File: config.mk
export PLATFORM = asap7
export DESIGN_NAME = div_share_ctrl
export DESIGN_NICKNAME = d
export VERILOG_FILES = /design/src/rtl/div_share_ctrl_pkg.sv /design/src/rtl/div_share_ctrl_rr_arb2.sv /design/src/rtl/div_share_ctrl.sv
export SDC_FILE = /design/constraint.sdc
export NUM_CORES = 1
export LEC_CHECK = 0
export ABC_AREA = 1
export BUFFER_PORTS_ARGS = -buffer_cell BUFx4_ASAP7_75t_R
export CAP_MARGIN = 10
export CORE_MARGIN = 1.2
export CORE_UTILIZATION = 50
export CORNER = WC
export DETAILED_ROUTE_END_ITERATION = 10
export MAX_ROUTING_LAYER = M5
export PLACE_DENSITY_LB_ADDON = 0.05
export SYNTH_ARGS = -nofsm -noshare
export SYNTH_HDL_FRONTEND = slang
export SYNTH_HIERARCHICAL = 1
export SYNTH_MINIMUM_KEEP_SIZE = 0
export SYNTH_SLANG_ARGS = --single-unit
File: constraint.sdc
# times in ps, capacitances in fF
create_clock -name clk -period 510 [get_ports clk]
set_clock_uncertainty 15 [all_clocks]
set_input_delay 102 -clock clk [delete_from_list [all_inputs] [get_ports clk]]
set_output_delay 102 -clock clk [all_outputs]
set_load 3 [all_outputs]
File: src/rtl/div_share_ctrl_pkg.sv
// rtl/div_share_ctrl_pkg.sv - shared state encoding, field widths and operand record for div_share_ctrl
package div_share_ctrl_pkg;

   // Width of dividend, divisor, quotient and remainder.
   localparam int DIV_DATA_W = 32;

   // Default width of the instruction tag carried alongside an operation.
   localparam int DIV_TAG_W = 4;

   // Controller FSM encoding.
   localparam logic [1:0] DIV_S_IDLE  = 2'd0;
   localparam logic [1:0] DIV_S_ISSUE = 2'd1;
   localparam logic [1:0] DIV_S_BUSY  = 2'd2;
   localparam logic [1:0] DIV_S_DONE  = 2'd3;

   typedef enum logic [1:0] {
      ST_IDLE  = DIV_S_IDLE,
      ST_ISSUE = DIV_S_ISSUE,
      ST_BUSY  = DIV_S_BUSY,
      ST_DONE  = DIV_S_DONE
   } div_state_e;

   // Operands latched from the winning requester.
   typedef struct packed {
      logic                  sgn;
      logic [DIV_DATA_W-1:0] x;
      logic [DIV_DATA_W-1:0] y;
   } div_opnd_t;

endpackage

File: src/rtl/div_share_ctrl_rr_arb2.sv
// rtl/div_share_ctrl_rr_arb2.sv - two-requester round-robin arbiter holding the rr_ptr register
module div_share_ctrl_rr_arb2 (
   input  logic clk,
   input  logic rst,
   input  logic valid0,
   input  logic valid1,
   input  logic advance,
   output logic grant0,
   output logic grant1
);

   logic rr_ptr_q;
   logic rr_ptr_d;

   // A lone requester always wins; a contested grant goes to rr_ptr, which then flips.
   always_comb begin
      grant0   = valid0 & (~valid1 | ~rr_ptr_q);
      grant1   = valid1 & (~valid0 |  rr_ptr_q);
      rr_ptr_d = rr_ptr_q;
      if (advance && valid0 && valid1) begin
         rr_ptr_d = ~rr_ptr_q;
      end
   end

   // Priority pointer register; slot 0 preferred out of reset.
   always_ff @(posedge clk or negedge rst) begin
      if (!rst) begin
         rr_ptr_q <= 1'b0;
      end else begin
         rr_ptr_q <= rr_ptr_d;
      end
   end

endmodule

File: src/rtl/div_share_ctrl.sv
// rtl/div_share_ctrl.sv - shares one iterative divider between two issue slots; DIV_ZERO_BYPASS_EN short-circuits y==0
module div_share_ctrl
   import div_share_ctrl_pkg::*;
#(
   parameter int TAG_W = DIV_TAG_W
) (
   input  logic                  clk,
   input  logic                  rst,
   input  logic                  flush,
   input  logic                  req0_valid,
   input  logic                  req0_signed,
   input  logic [DIV_DATA_W-1:0] req0_x,
   input  logic [DIV_DATA_W-1:0] req0_y,
   input  logic [TAG_W-1:0]      req0_tag,
   output logic                  req0_ready,
   input  logic                  req1_valid,
   input  logic                  req1_signed,
   input  logic [DIV_DATA_W-1:0] req1_x,
   input  logic [DIV_DATA_W-1:0] req1_y,
   input  logic [TAG_W-1:0]      req1_tag,
   output logic                  req1_ready,
   output logic                  div_req,
   output logic                  div_signed,
   output logic [DIV_DATA_W-1:0] div_x,
   output logic [DIV_DATA_W-1:0] div_y,
   output logic                  div_cancel,
   input  logic                  div_oprand_ok,
   input  logic                  div_data_ok,
   input  logic [DIV_DATA_W-1:0] div_quot,
   input  logic [DIV_DATA_W-1:0] div_rem,
   output logic                  resp_valid,
   input  logic                  resp_ready,
   output logic                  resp_src,
   output logic [TAG_W-1:0]      resp_tag,
   output logic [DIV_DATA_W-1:0] resp_quot,
   output logic [DIV_DATA_W-1:0] resp_rem,
   output logic                  busy
);

   div_state_e            state_q, state_d;
   div_opnd_t             op_q, op_d;
   logic [TAG_W-1:0]      op_tag_q, op_tag_d;
   logic                  op_src_q, op_src_d;
   logic [DIV_DATA_W-1:0] res_quot_q, res_quot_d;
   logic [DIV_DATA_W-1:0] res_rem_q, res_rem_d;

   logic arb_adv;
   logic arb_g0;
   logic arb_g1;

   // Arbitration only counts in IDLE with no flush, so rr_ptr flips only on a real grant.
   assign arb_adv = (state_q == ST_IDLE) & ~flush;

   div_share_ctrl_rr_arb2 u_arb (
      .clk     (clk),
      .rst     (rst),
      .valid0  (req0_valid),
      .valid1  (req1_valid),
      .advance (arb_adv),
      .grant0  (arb_g0),
      .grant1  (arb_g1)
   );

   // Next state, operand/result capture and request handshakes; flush overrides everything.
   always_comb begin
      state_d    = state_q;
      op_d       = op_q;
      op_tag_d   = op_tag_q;
      op_src_d   = op_src_q;
      res_quot_d = res_quot_q;
      res_rem_d  = res_rem_q;
      req0_ready = 1'b0;
      req1_ready = 1'b0;
      div_cancel = 1'b0;
      if (flush) begin
         state_d    = ST_IDLE;
         div_cancel = (state_q == ST_ISSUE) || (state_q == ST_BUSY);
      end else begin
         case (state_q)
            ST_IDLE: begin
               req0_ready = arb_g0;
               req1_ready = arb_g1;
               if (arb_g0 || arb_g1) begin
                  op_src_d = arb_g1;
                  op_d.sgn = arb_g1 ? req1_signed : req0_signed;
                  op_d.x   = arb_g1 ? req1_x      : req0_x;
                  op_d.y   = arb_g1 ? req1_y      : req0_y;
                  op_tag_d = arb_g1 ? req1_tag    : req0_tag;
                  state_d  = ST_ISSUE;
`ifdef DIV_ZERO_BYPASS_EN
                  if (op_d.y == '0) begin
                     res_quot_d = '1;
                     res_rem_d  = op_d.x;
                     state_d    = ST_DONE;
                  end
`endif
               end
            end
            ST_ISSUE: begin
               if (div_oprand_ok) begin
                  state_d = ST_BUSY;
               end
            end
            ST_BUSY: begin
               if (div_data_ok) begin
                  res_quot_d = div_quot;
                  res_rem_d  = div_rem;
                  state_d    = ST_DONE;
               end
            end
            ST_DONE: begin
               if (resp_ready) begin
                  state_d = ST_IDLE;
               end
            end
            default: begin
               state_d = ST_IDLE;
            end
         endcase
      end
   end

   // FSM state plus the operand and result holding registers.
   always_ff @(posedge clk or negedge rst) begin
      if (!rst) begin
         state_q    <= ST_IDLE;
         op_q       <= '0;
         op_tag_q   <= '0;
         op_src_q   <= 1'b0;
         res_quot_q <= '0;
         res_rem_q  <= '0;
      end else begin
         state_q    <= state_d;
         op_q       <= op_d;
         op_tag_q   <= op_tag_d;
         op_src_q   <= op_src_d;
         res_quot_q <= res_quot_d;
         res_rem_q  <= res_rem_d;
      end
   end

   assign div_req    = (state_q == ST_ISSUE);
   assign div_signed = op_q.sgn;
   assign div_x      = op_q.x;
   assign div_y      = op_q.y;
   assign resp_valid = (state_q == ST_DONE);
   assign resp_src   = op_src_q;
   assign resp_tag   = op_tag_q;
   assign resp_quot  = res_quot_q;
   assign resp_rem   = res_rem_q;
   assign busy       = (state_q != ST_IDLE);

endmodule

Word-level counts from Yosys, hierarchy flattened
Cells that the tools add are included.

Register bits: 137. Bits of input ports: 210. Output and inout port bits: 140. Word-level logic and storage cells: 49.

Equality and inequality tests: 7. Mux-type cells: 15. Bitwise operators: 9. Reduce and logical (&&, ||, !) cells: 9.

Operators by type and width (count): $mux W32 (2); $mux W2 (5); $ne A3 B2 Y1 const B (3); $pmux W2 S4 (1); $mux W1 (6); $reduce_and A3 Y1 (2); $eq A2 B2 Y1 const B (2); $mux W4 (1); $not A1 Y1 (4); $reduce_and A4 Y1 (1); $and A1 B1 Y1 (3); $ne A3 B3 Y1 const B (1); $eq A2 B1 Y1 const B (1); $logic_and A1 B1 Y1 (2); $logic_not A2 Y1 (1); $logic_or A1 B1 Y1 (2); $or A1 B1 Y1 (2); $reduce_bool A2 Y1 (1).

Depth between registers and ports, before layout
Gate-level depths: netlist of run 1.

Depth in word-level cells: 7. Mapped depth: 9. Mapped depth without buffers: 7.

By module
The synthesis of run 1 kept the hierarchy.

By module, submodules not included: div_share_ctrl (instances 1, cells an instance 761, area each 104.947 µm², seq. area each 51.555 µm²); div_share_ctrl_rr_arb2 (instances 1, cells an instance 8, area each 1.064 µm², seq. area each 0.379 µm²).

Worst setup path before layout of run 1
No wires, ideal clock.

Path kind: reg-to-reg. Start point: register u_arb.rr_ptr_q. End point: register op_q (netlist bit div_signed). Arrival time: 379.6 ps. Data required time: 461.0 ps. Path slack: 81.4 ps. Cell stages (with the launch flop): 10. Buffers on the path: 2. Period minus slack after synthesis: 428.6 ps. Cell sequence: DFFASRHQNx1 INVx1 OA21x2 NOR2x1 INVx1 NAND2x2 BUFx12f BUFx12f NAND2x1 OA21x2.

Elaborated cells between the ends (all ways): 8. Classes of those cells: mux: 1; bitwise: 5; reduce/logical: 2.

RTL lines: start: declaration (RTL line div_share_ctrl_rr_arb2.sv:12) `logic rr_ptr_q;`; start signal: assignment (RTL line div_share_ctrl_rr_arb2.sv:30) `rr_ptr_q <= rr_ptr_d;`; $or A1 B1 Y1 (*) (RTL line div_share_ctrl_rr_arb2.sv:18) `grant1 = valid1 & (~valid0 | rr_ptr_q);`; $and A1 B1 Y1 (*) (RTL line div_share_ctrl_rr_arb2.sv:18); via arb_g1 (RTL line div_share_ctrl.sv:49) `logic arb_g1;`; $logic_or A1 B1 Y1 (RTL line div_share_ctrl.sv:83) `if (arb_g0 || arb_g1) begin`; $reduce_and A3 Y1 (no line); end signal: assignment (RTL line div_share_ctrl.sv:134) `op_q <= op_d;`; end: declaration (RTL line div_share_ctrl.sv:41) `div_opnd_t op_q, op_d;`.

Mark *: on every way through the listed nets, which the timed path passes. The rest lies on a longest branch. A chain may end at the register's enable or synchronous reset.

Worst setup path after layout of run 1
Start point: register state_q[0]. End point: output port div_req.

Longest elaborated chain between the ends: 1.

Ends and longest elaborated chain: start: declaration (RTL line div_share_ctrl.sv:40) `div_state_e state_q, state_d;`; start signal: assignment (RTL line div_share_ctrl.sv:133) `state_q <= state_d;`; $eq A2 B1 Y1 (RTL line div_share_ctrl.sv:142) `assign div_req = (state_q == ST_ISSUE);`; end: declaration (RTL line div_share_ctrl.sv:22) `output logic div_req,`.

No other way between the ends.

==> results of run 1 <==
-- registers in the layout, summed over array words and instances (netlist names) --
register and count:
div_signed 1, div_x 32, div_y 32, resp_quot 32, resp_rem 32, resp_src 1
resp_tag 4, state_q 2, u_arb/rr_ptr_q 1
-- repair_timing --
item,in CTS,in global routing
setup buffers,5,9
gates resized for setup,4,3
setup endpoints to repair,4,3
gates cloned,0,0
hold endpoints to repair,45,15
hold buffers,1,13
pin swaps,0,3
-- through the flow --
stage / hold WS [ps] / worst slack (ps) / util [%]
4_1_cts: 3.27 / 0.636 / 74.0
3_3_place_gp: 66.1 / 24.4 / 71.2
6_report: 6.36 / 18.1 / 74.8
2_1_floorplan: 58.8 / 81.4 / -
3_5_place_dp: 67.1 / 20.8 / 71.2
5_1_grt: 0.116 / 3.66 / 74.8
-- where the power goes --
part	switching (mW)	internal (mW)	leakage, nW	total [mW]
registers	0.0903	0.442	348	0.533
logic	0.362	0.409	1220	0.773
clock network	0.105	0.132	96.8	0.237
-- final cells by class --
class                           instances  area (um^2)
Fill cell                            1157         52.1
Sequential cell                       137         51.9
Multi-Input combinational cell        437         42.2
Timing Repair Buffer                  396         40.0
Inverter                              148         6.63
Tie cell                              137         5.99
Clock buffer                           20         3.85
Tap cell                              106         3.09
Clock inverter                         12         1.30
-- layer usage --
layer  wire, um  part of all wire, %  vias to the layer above
M2          859                   33                     4236
M4          354                   14                      226
M5          240                  9.2                        0
M1            -                    -                     3213
M3         1140                   44                      557
M7            0                    0                        -
M6            0                    0                        0
-- synth_stat cells, types with 3 or more instances --
cell / count / area [um^2]
DFFASRHQNx1: 137 / 51.9
BUFx12f: 6 / 1.57
INVx1: 144 / 6.30
BUFx2: 15 / 1.09
AO21x1: 70 / 6.12
NAND3x1: 3 / 0.481
NAND2x1: 134 / 11.7
OAI21x1: 65 / 7.58
OA21x2: 70 / 7.14
AOI21x1: 6 / 0.700
BUFx4f: 12 / 1.40
AND2x2: 70 / 6.12
NOR2x1: 10 / 0.875
BUFx3: 10 / 0.875
-- logic make-up (layout without fill, tap and decap cells) --
group           after synthesis  in the layout  share of synthesized area (%)
buf+inv                     193            576                           11.2
xor+xnor                      2              2                          0.316
flops                       137            137                           49.0
compound gates              212            212                           20.5
other cells                   2            137                         0.0825
simple gates                223            223                           19.0
-- worst min-delay path by stage --
| stage | start | to | slack (ps) | depth (start not counted) |
|---|---|---|---|---|
| after floorplan | rst | div_signed | 59 | 0 |
| after global placement | resp_rem[28] | resp_rem[28] | 66 | 1 |
| after detailed placement | resp_rem[21] | resp_rem[21] | 67 | 1 |
| after CTS | div_rem[15] | resp_rem[15] | 3 | 3 |
| after global routing | div_quot[11] | resp_quot[11] | 0.1 | 3 |
| final | div_quot[7] | resp_quot[7] | 6 | 3 |
-- worst max-delay path, cell delays in order, from the launching register on --
cell         delay [ps]
DFFASRHQNx1          86
BUFx3                38
BUFx6f               28
BUFx2                36
NOR2x1               21
BUFx4                42
-- layout by cell type (no fill, tap or decap), drive strengths merged, types with 2 or more instances in the layout --
cell and n:
OAI21 65, NOR2 10, AO21 70, AOI21 6, NAND3 4, DFFASRHQN 137
AND2 70, BUF 416, INV 159, NOR3 2, NAND2 135, TIEHI 137
OA21 70
==> impl_metrics.yaml, run 1 <==
timing:
  relSlewSlack_pct: 46.2
  finalSetupViolCount: 0
  maxSlewViolCount: 0
  max_slew.worst_pin.slew_ps: 172
  hold_violations: 0
  min_period_over_period_pct: 96.5
  finalCriticalPeriod_ps: 492
  setup_tns_ps: 0
  rsz0062_at_grt: "false"
  max_freq_mhz: 2030
run:
  maxCapViolations: 0
worst_setup_path:
  worstRegToRegCells: 8
  cp-start-kind: "flop"
  reg2reg_to: "div_y[3]"
  startpoint: "state_q[0]"
  required_ps: 393
  cp-endpoint: "div_req"
  r2r_setup_slack_ps: 26
  r2r-start: "u_arb/rr_ptr_q"
  timing_worst_setup_path_type: "flop to primary output"
  arrival_ps: 375
  cp_max_fo: 4
  cp-end-kind: "primary output"
layout:
  diodes: 0
  area_delta_synth_final_pct: 46.2
  fin_area_um2: 155
  finalNonFillerCells: 1393
  drive_above_1_share_pct: 44.8
  nNetsFinal: 1484
drt:
  ant_nets: 0
  drc_errors: 0
  vias: 8232
  drt-pass1-iter-count: 4
  avgViaCountPerCell: 5.91
  wl_per_cell_um: 1.87
  routed_wl_mm: 2.60
  drt_iter0_markers: 181
power_and_ir_drop:
  total_power_mw: 1.54
  power_density_nw_per_um2: 9960
  vdd_drop_max_mv: 3.24
  p_leak_nw: 1660
floorplan:
  die_h_um: 17.0
  ioPinCount: 350
  rows: 53
  die_w_um: 17.0
  core_um2: 207
  start_util_pct: 51.2
  die_area_um2: 288
run_status:
  status: "finished, final reports clean"
clocking:
  cts.sinks: 137
  htree_num_levels: 4
  cts_tree: "done"
  clk_pin_slew_ps: 24
  cts_buffer_depth: 2
  insertion_delay_ps: 122
  root_buffer: "BUFx4"
  numCtsBuffers: 17
global_route:
  grt_util_m2_pct: 23.2
  grt_max_degree: 49
  grt_use_m3_pct: 19.8
  first_global_vias: 8044
  grtUsagem4_pct: 5.59
  overflow: 0
  grtUsageTotal_pct: 14.3
  grt_first_pass_wirelength_mm: 4.01
  top_usage_layer: "M2"
logic_synthesis:
  ys_types: 26
  async_reset_ff_share_pct: 100
  synth_seq_area_share_pct: 49.0
  yosys_most_used_dff: "DFFASRHQNx1"
  syn_area_per_cell_um2: 0.138
  postSynthCellCount: 769
  yosysWarnings: 33
  synthesis.area_um2: 106
  ys_ff_latch: 137
worst_hold_path:
  hold_path_class: "primary input to flop"
placement:
  dp.final_hpwl_mm: 2.08
  gp_congestion: 0.607
  place_area_um2: 148
  dp.cells: 1333
  io_buffers: 349
No activity file was read; power rests on OpenSTA's default activity.
==> run 2: changes to the inputs <==
ABC_AREA = not set   (was 1)
PLACE_DENSITY = 0.81   (was not set)
PLACE_DENSITY_LB_ADDON = not set   (was 0.05)
==> run 2 against run 1 <==
The run now ends with setup timing unresolved. First-iteration DRC count grew 17%. Critical endpoint is now div_cancel. Sequential share of layout area decreased by 2.9 points. Clock power increased by 5%. Combinational power barely moved. Non-clock buffer count rose by 36.
==> impl_metrics.yaml, run 2 <==
run_status:
  status: "finished, violations left"
  failed_checks: "setup timing"
timing:
  max_freq_mhz: 1950
  whs_ps: 4.74
  rsz0062_at_grt: "true"
  maxSlewViolCount: 0
  setup_tns_ps: -5.41
  relSlewSlack_pct: 25.7
  finalSetupViolCount: 3
  finalCriticalPeriod_ps: 513
  min_period_over_period_pct: 101
  fin_ws_ps: -3.27
  max_slew.worst_pin.slew_ps: 238
  hold_violations: 0
clocking:
  insertion_delay_ps: 123
  clk_pin_slew_ps: 24
  cts_tree: "done"
  htree_num_levels: 4
  root_buffer: "BUFx4"
  cts_buffer_depth: 2
  numCtsBuffers: 17
  cts.sinks: 137
layout:
  area_delta_synth_final_pct: 44.6
  nNetsFinal: 1505
  diodes: 0
  n_fill_cell: 1161
  drive_above_1_share_pct: 47.2
  utilization_pct: 73.7
  finalNonFillerCells: 1420
  mostFrequentLayoutCell: "BUFx4"
  fin_area_um2: 170
  mostFrequentLayoutCells: "BUFx4, INVx1, DFFASRHQNx1, TIEHIx1, AOI21x1"
worst_hold_path:
  min_path_cells: 3
  hold_path_class: "primary input to flop"
  hold_end: "resp_tag[2]"
  hp-start: "req1_tag[2]"
worst_setup_path:
  r2r-start: "state_q[1]"
  cp-start-kind: "flop"
  arrival_ps: 396
  worstRegToRegCells: 6
  reg2reg_to: "div_x[5]"
  timing_worst_setup_path_type: "flop to primary output"
  r2r_setup_slack_ps: 32
  required_ps: 393
  cp_max_fo: 4
  cp-end-kind: "primary output"
placement:
  dp.final_hpwl_mm: 2.42
  post-place-ws_ps: 32.9
  dp.cells: 1331
  gp_congestion: 0.630
  place_area_um2: 159
  io_buffers: 349
global_route:
  grt_max_degree: 70
  first_global_vias: 9097
  grtUsageTotal_pct: 16.2
  grt_first_pass_wirelength_mm: 5.04
  overflow: 0
logic_synthesis:
  yosysMostFrequentCell: "INVx1"
  synth_seq_area_share_pct: 44.3
  async_reset_ff_share_pct: 100
  syn_area_per_cell_um2: 0.149
  postSynthCellCount: 789
  synthTopCellsByArea: "DFFASRHQNx1, OA31x2, AOI21x1"
  synth_top_area_cell: "DFFASRHQNx1"
  ys_ff_latch: 137
  synth_top_cells_by_count: "INVx1, DFFASRHQNx1, AOI21x1, BUFx2, OAI21x1"
  yosys_most_used_dff: "DFFASRHQNx1"
  synth_top_area_share_pct: 44.3
  synthesis.area_um2: 117
  ys_types: 24
  yosysWarnings: 33
drt:
  ant_nets: 0
  wl_per_cell_um: 2.31
  drt_iter0_markers: 211
  drt-pass1-iter-count: 6
  avgViaCountPerCell: 6.92
  drc_errors: 0
  vias: 9831
  routed_wl_mm: 3.28
floorplan:
  start_util_pct: 50.9
  die_area_um2: 314
  rows: 56
  die_h_um: 17.7
  core_um2: 230
  die_w_um: 17.7
  ioPinCount: 350
power_and_ir_drop:
  total_power_mw: 1.50
  swShare_pct: 37.8
  vdd_drop_max_mv: 3.49
  p_clk_share_pct: 16.6
  seqPwrFrac_pct: 31.6
  p_switching_uw: 566
  p_comb_share_pct: 51.8
  p_leak_nw: 1760
  power_density_nw_per_um2: 8840
  p_int_uw: 931
run:
  maxCapViolations: 0
-- run 2: cell types whose count changed after synthesis, moves of 65 or more --
cell | previous run | this run
OA21x2 | 70 | 2
AOI21x1 | 6 | 71
OR2x2 | 1 | 69
NAND2x1 | 134 | 0
OA31x2 | 0 | 69
AND2x2 | 70 | 3
-- run 2: power by group through the flow --
| stage | registers, mW | logic [mW] | clock network, mW |
|---|---|---|---|
| 5_1_grt | 0.481 | 0.810 | 0.260 |
| 3_5_place_dp | 0.480 | 0.763 | 0 |
| 2_1_floorplan | 0.470 | 0.475 | 0 |
| 3_3_place_gp | 0.477 | 0.757 | 0 |
| 4_1_cts | 0.475 | 0.777 | 0.250 |
| 6_report | 0.474 | 0.776 | 0.249 |
-- run 2: timing repair --
item,CTS,global route
setup buffers,11,1
gates cloned,2,0
resized for setup,24,2
hold endpoints to repair,36,35
setup endpoints to repair,4,5
pin swaps,4,1
hold buffers,8,35
-- run 2: worst max path at each step --
| stage | to | from | slack [ps] | depth (start not counted) |
|---|---|---|---|---|
| 2_1_floorplan | req1_ready | req1_valid | 37 | 7 |
| 3_3_place_gp | div_x[26] | req1_valid | 39 | 7 |
| 3_5_place_dp | div_signed | req1_valid | 33 | 7 |
| 4_1_cts | req1_ready | state_q[1] | -6 | 5 |
| 5_1_grt | req1_ready | state_q[0] | -19 | 5 |
| 6_report | div_cancel | state_q[1] | -3 | 4 |
-- run 2: cell type report --
type	instances	area, um^2	area share (%)
tap	112	3.27	1.93
clock inverter	15	2.84	1.68
inverter	143	6.40	3.77
clock buffer	17	3.37	1.99
sequential	137	51.9	30.6
tie	137	5.99	3.53
multi-input combinational	426	52.8	31.1
timing repair inverter	1	0.0583	0.0344
timing repair buffer	432	42.9	25.3
-- run 2: layer usage --
| metal | GRT usage, % | vias to the layer above | routed length (um) |
|---|---|---|---|
| M1 | - | 3576 | - |
| M2 | 26.1 | 5210 | 1070 |
| M4 | 5.80 | 256 | 400 |
| M6 | - | 0 | 0 |
| M3 | 23.2 | 789 | 1540 |
| M5 | 6.34 | 0 | 271 |
| M7 | - | - | 0 |
-- run 2: cell families after synthesis --
family                    count (synthesis)  share of synthesized area, %
other                                     2                        0.0746
and+or+nand+nor                         146                          12.6
AOI/OAI and AO/OA                       279                          32.1
buffers and inverters                   224                          10.8
DFF                                     137                          44.3
xor gates and xnor gates                  1                         0.149
-- run 2: critical path, stage by stage, from the launching register on --
cell	delay, ps
DFFASRHQNx1	124
BUFx3	50
AND2x4	32
OA21x2	38
BUFx6f	28
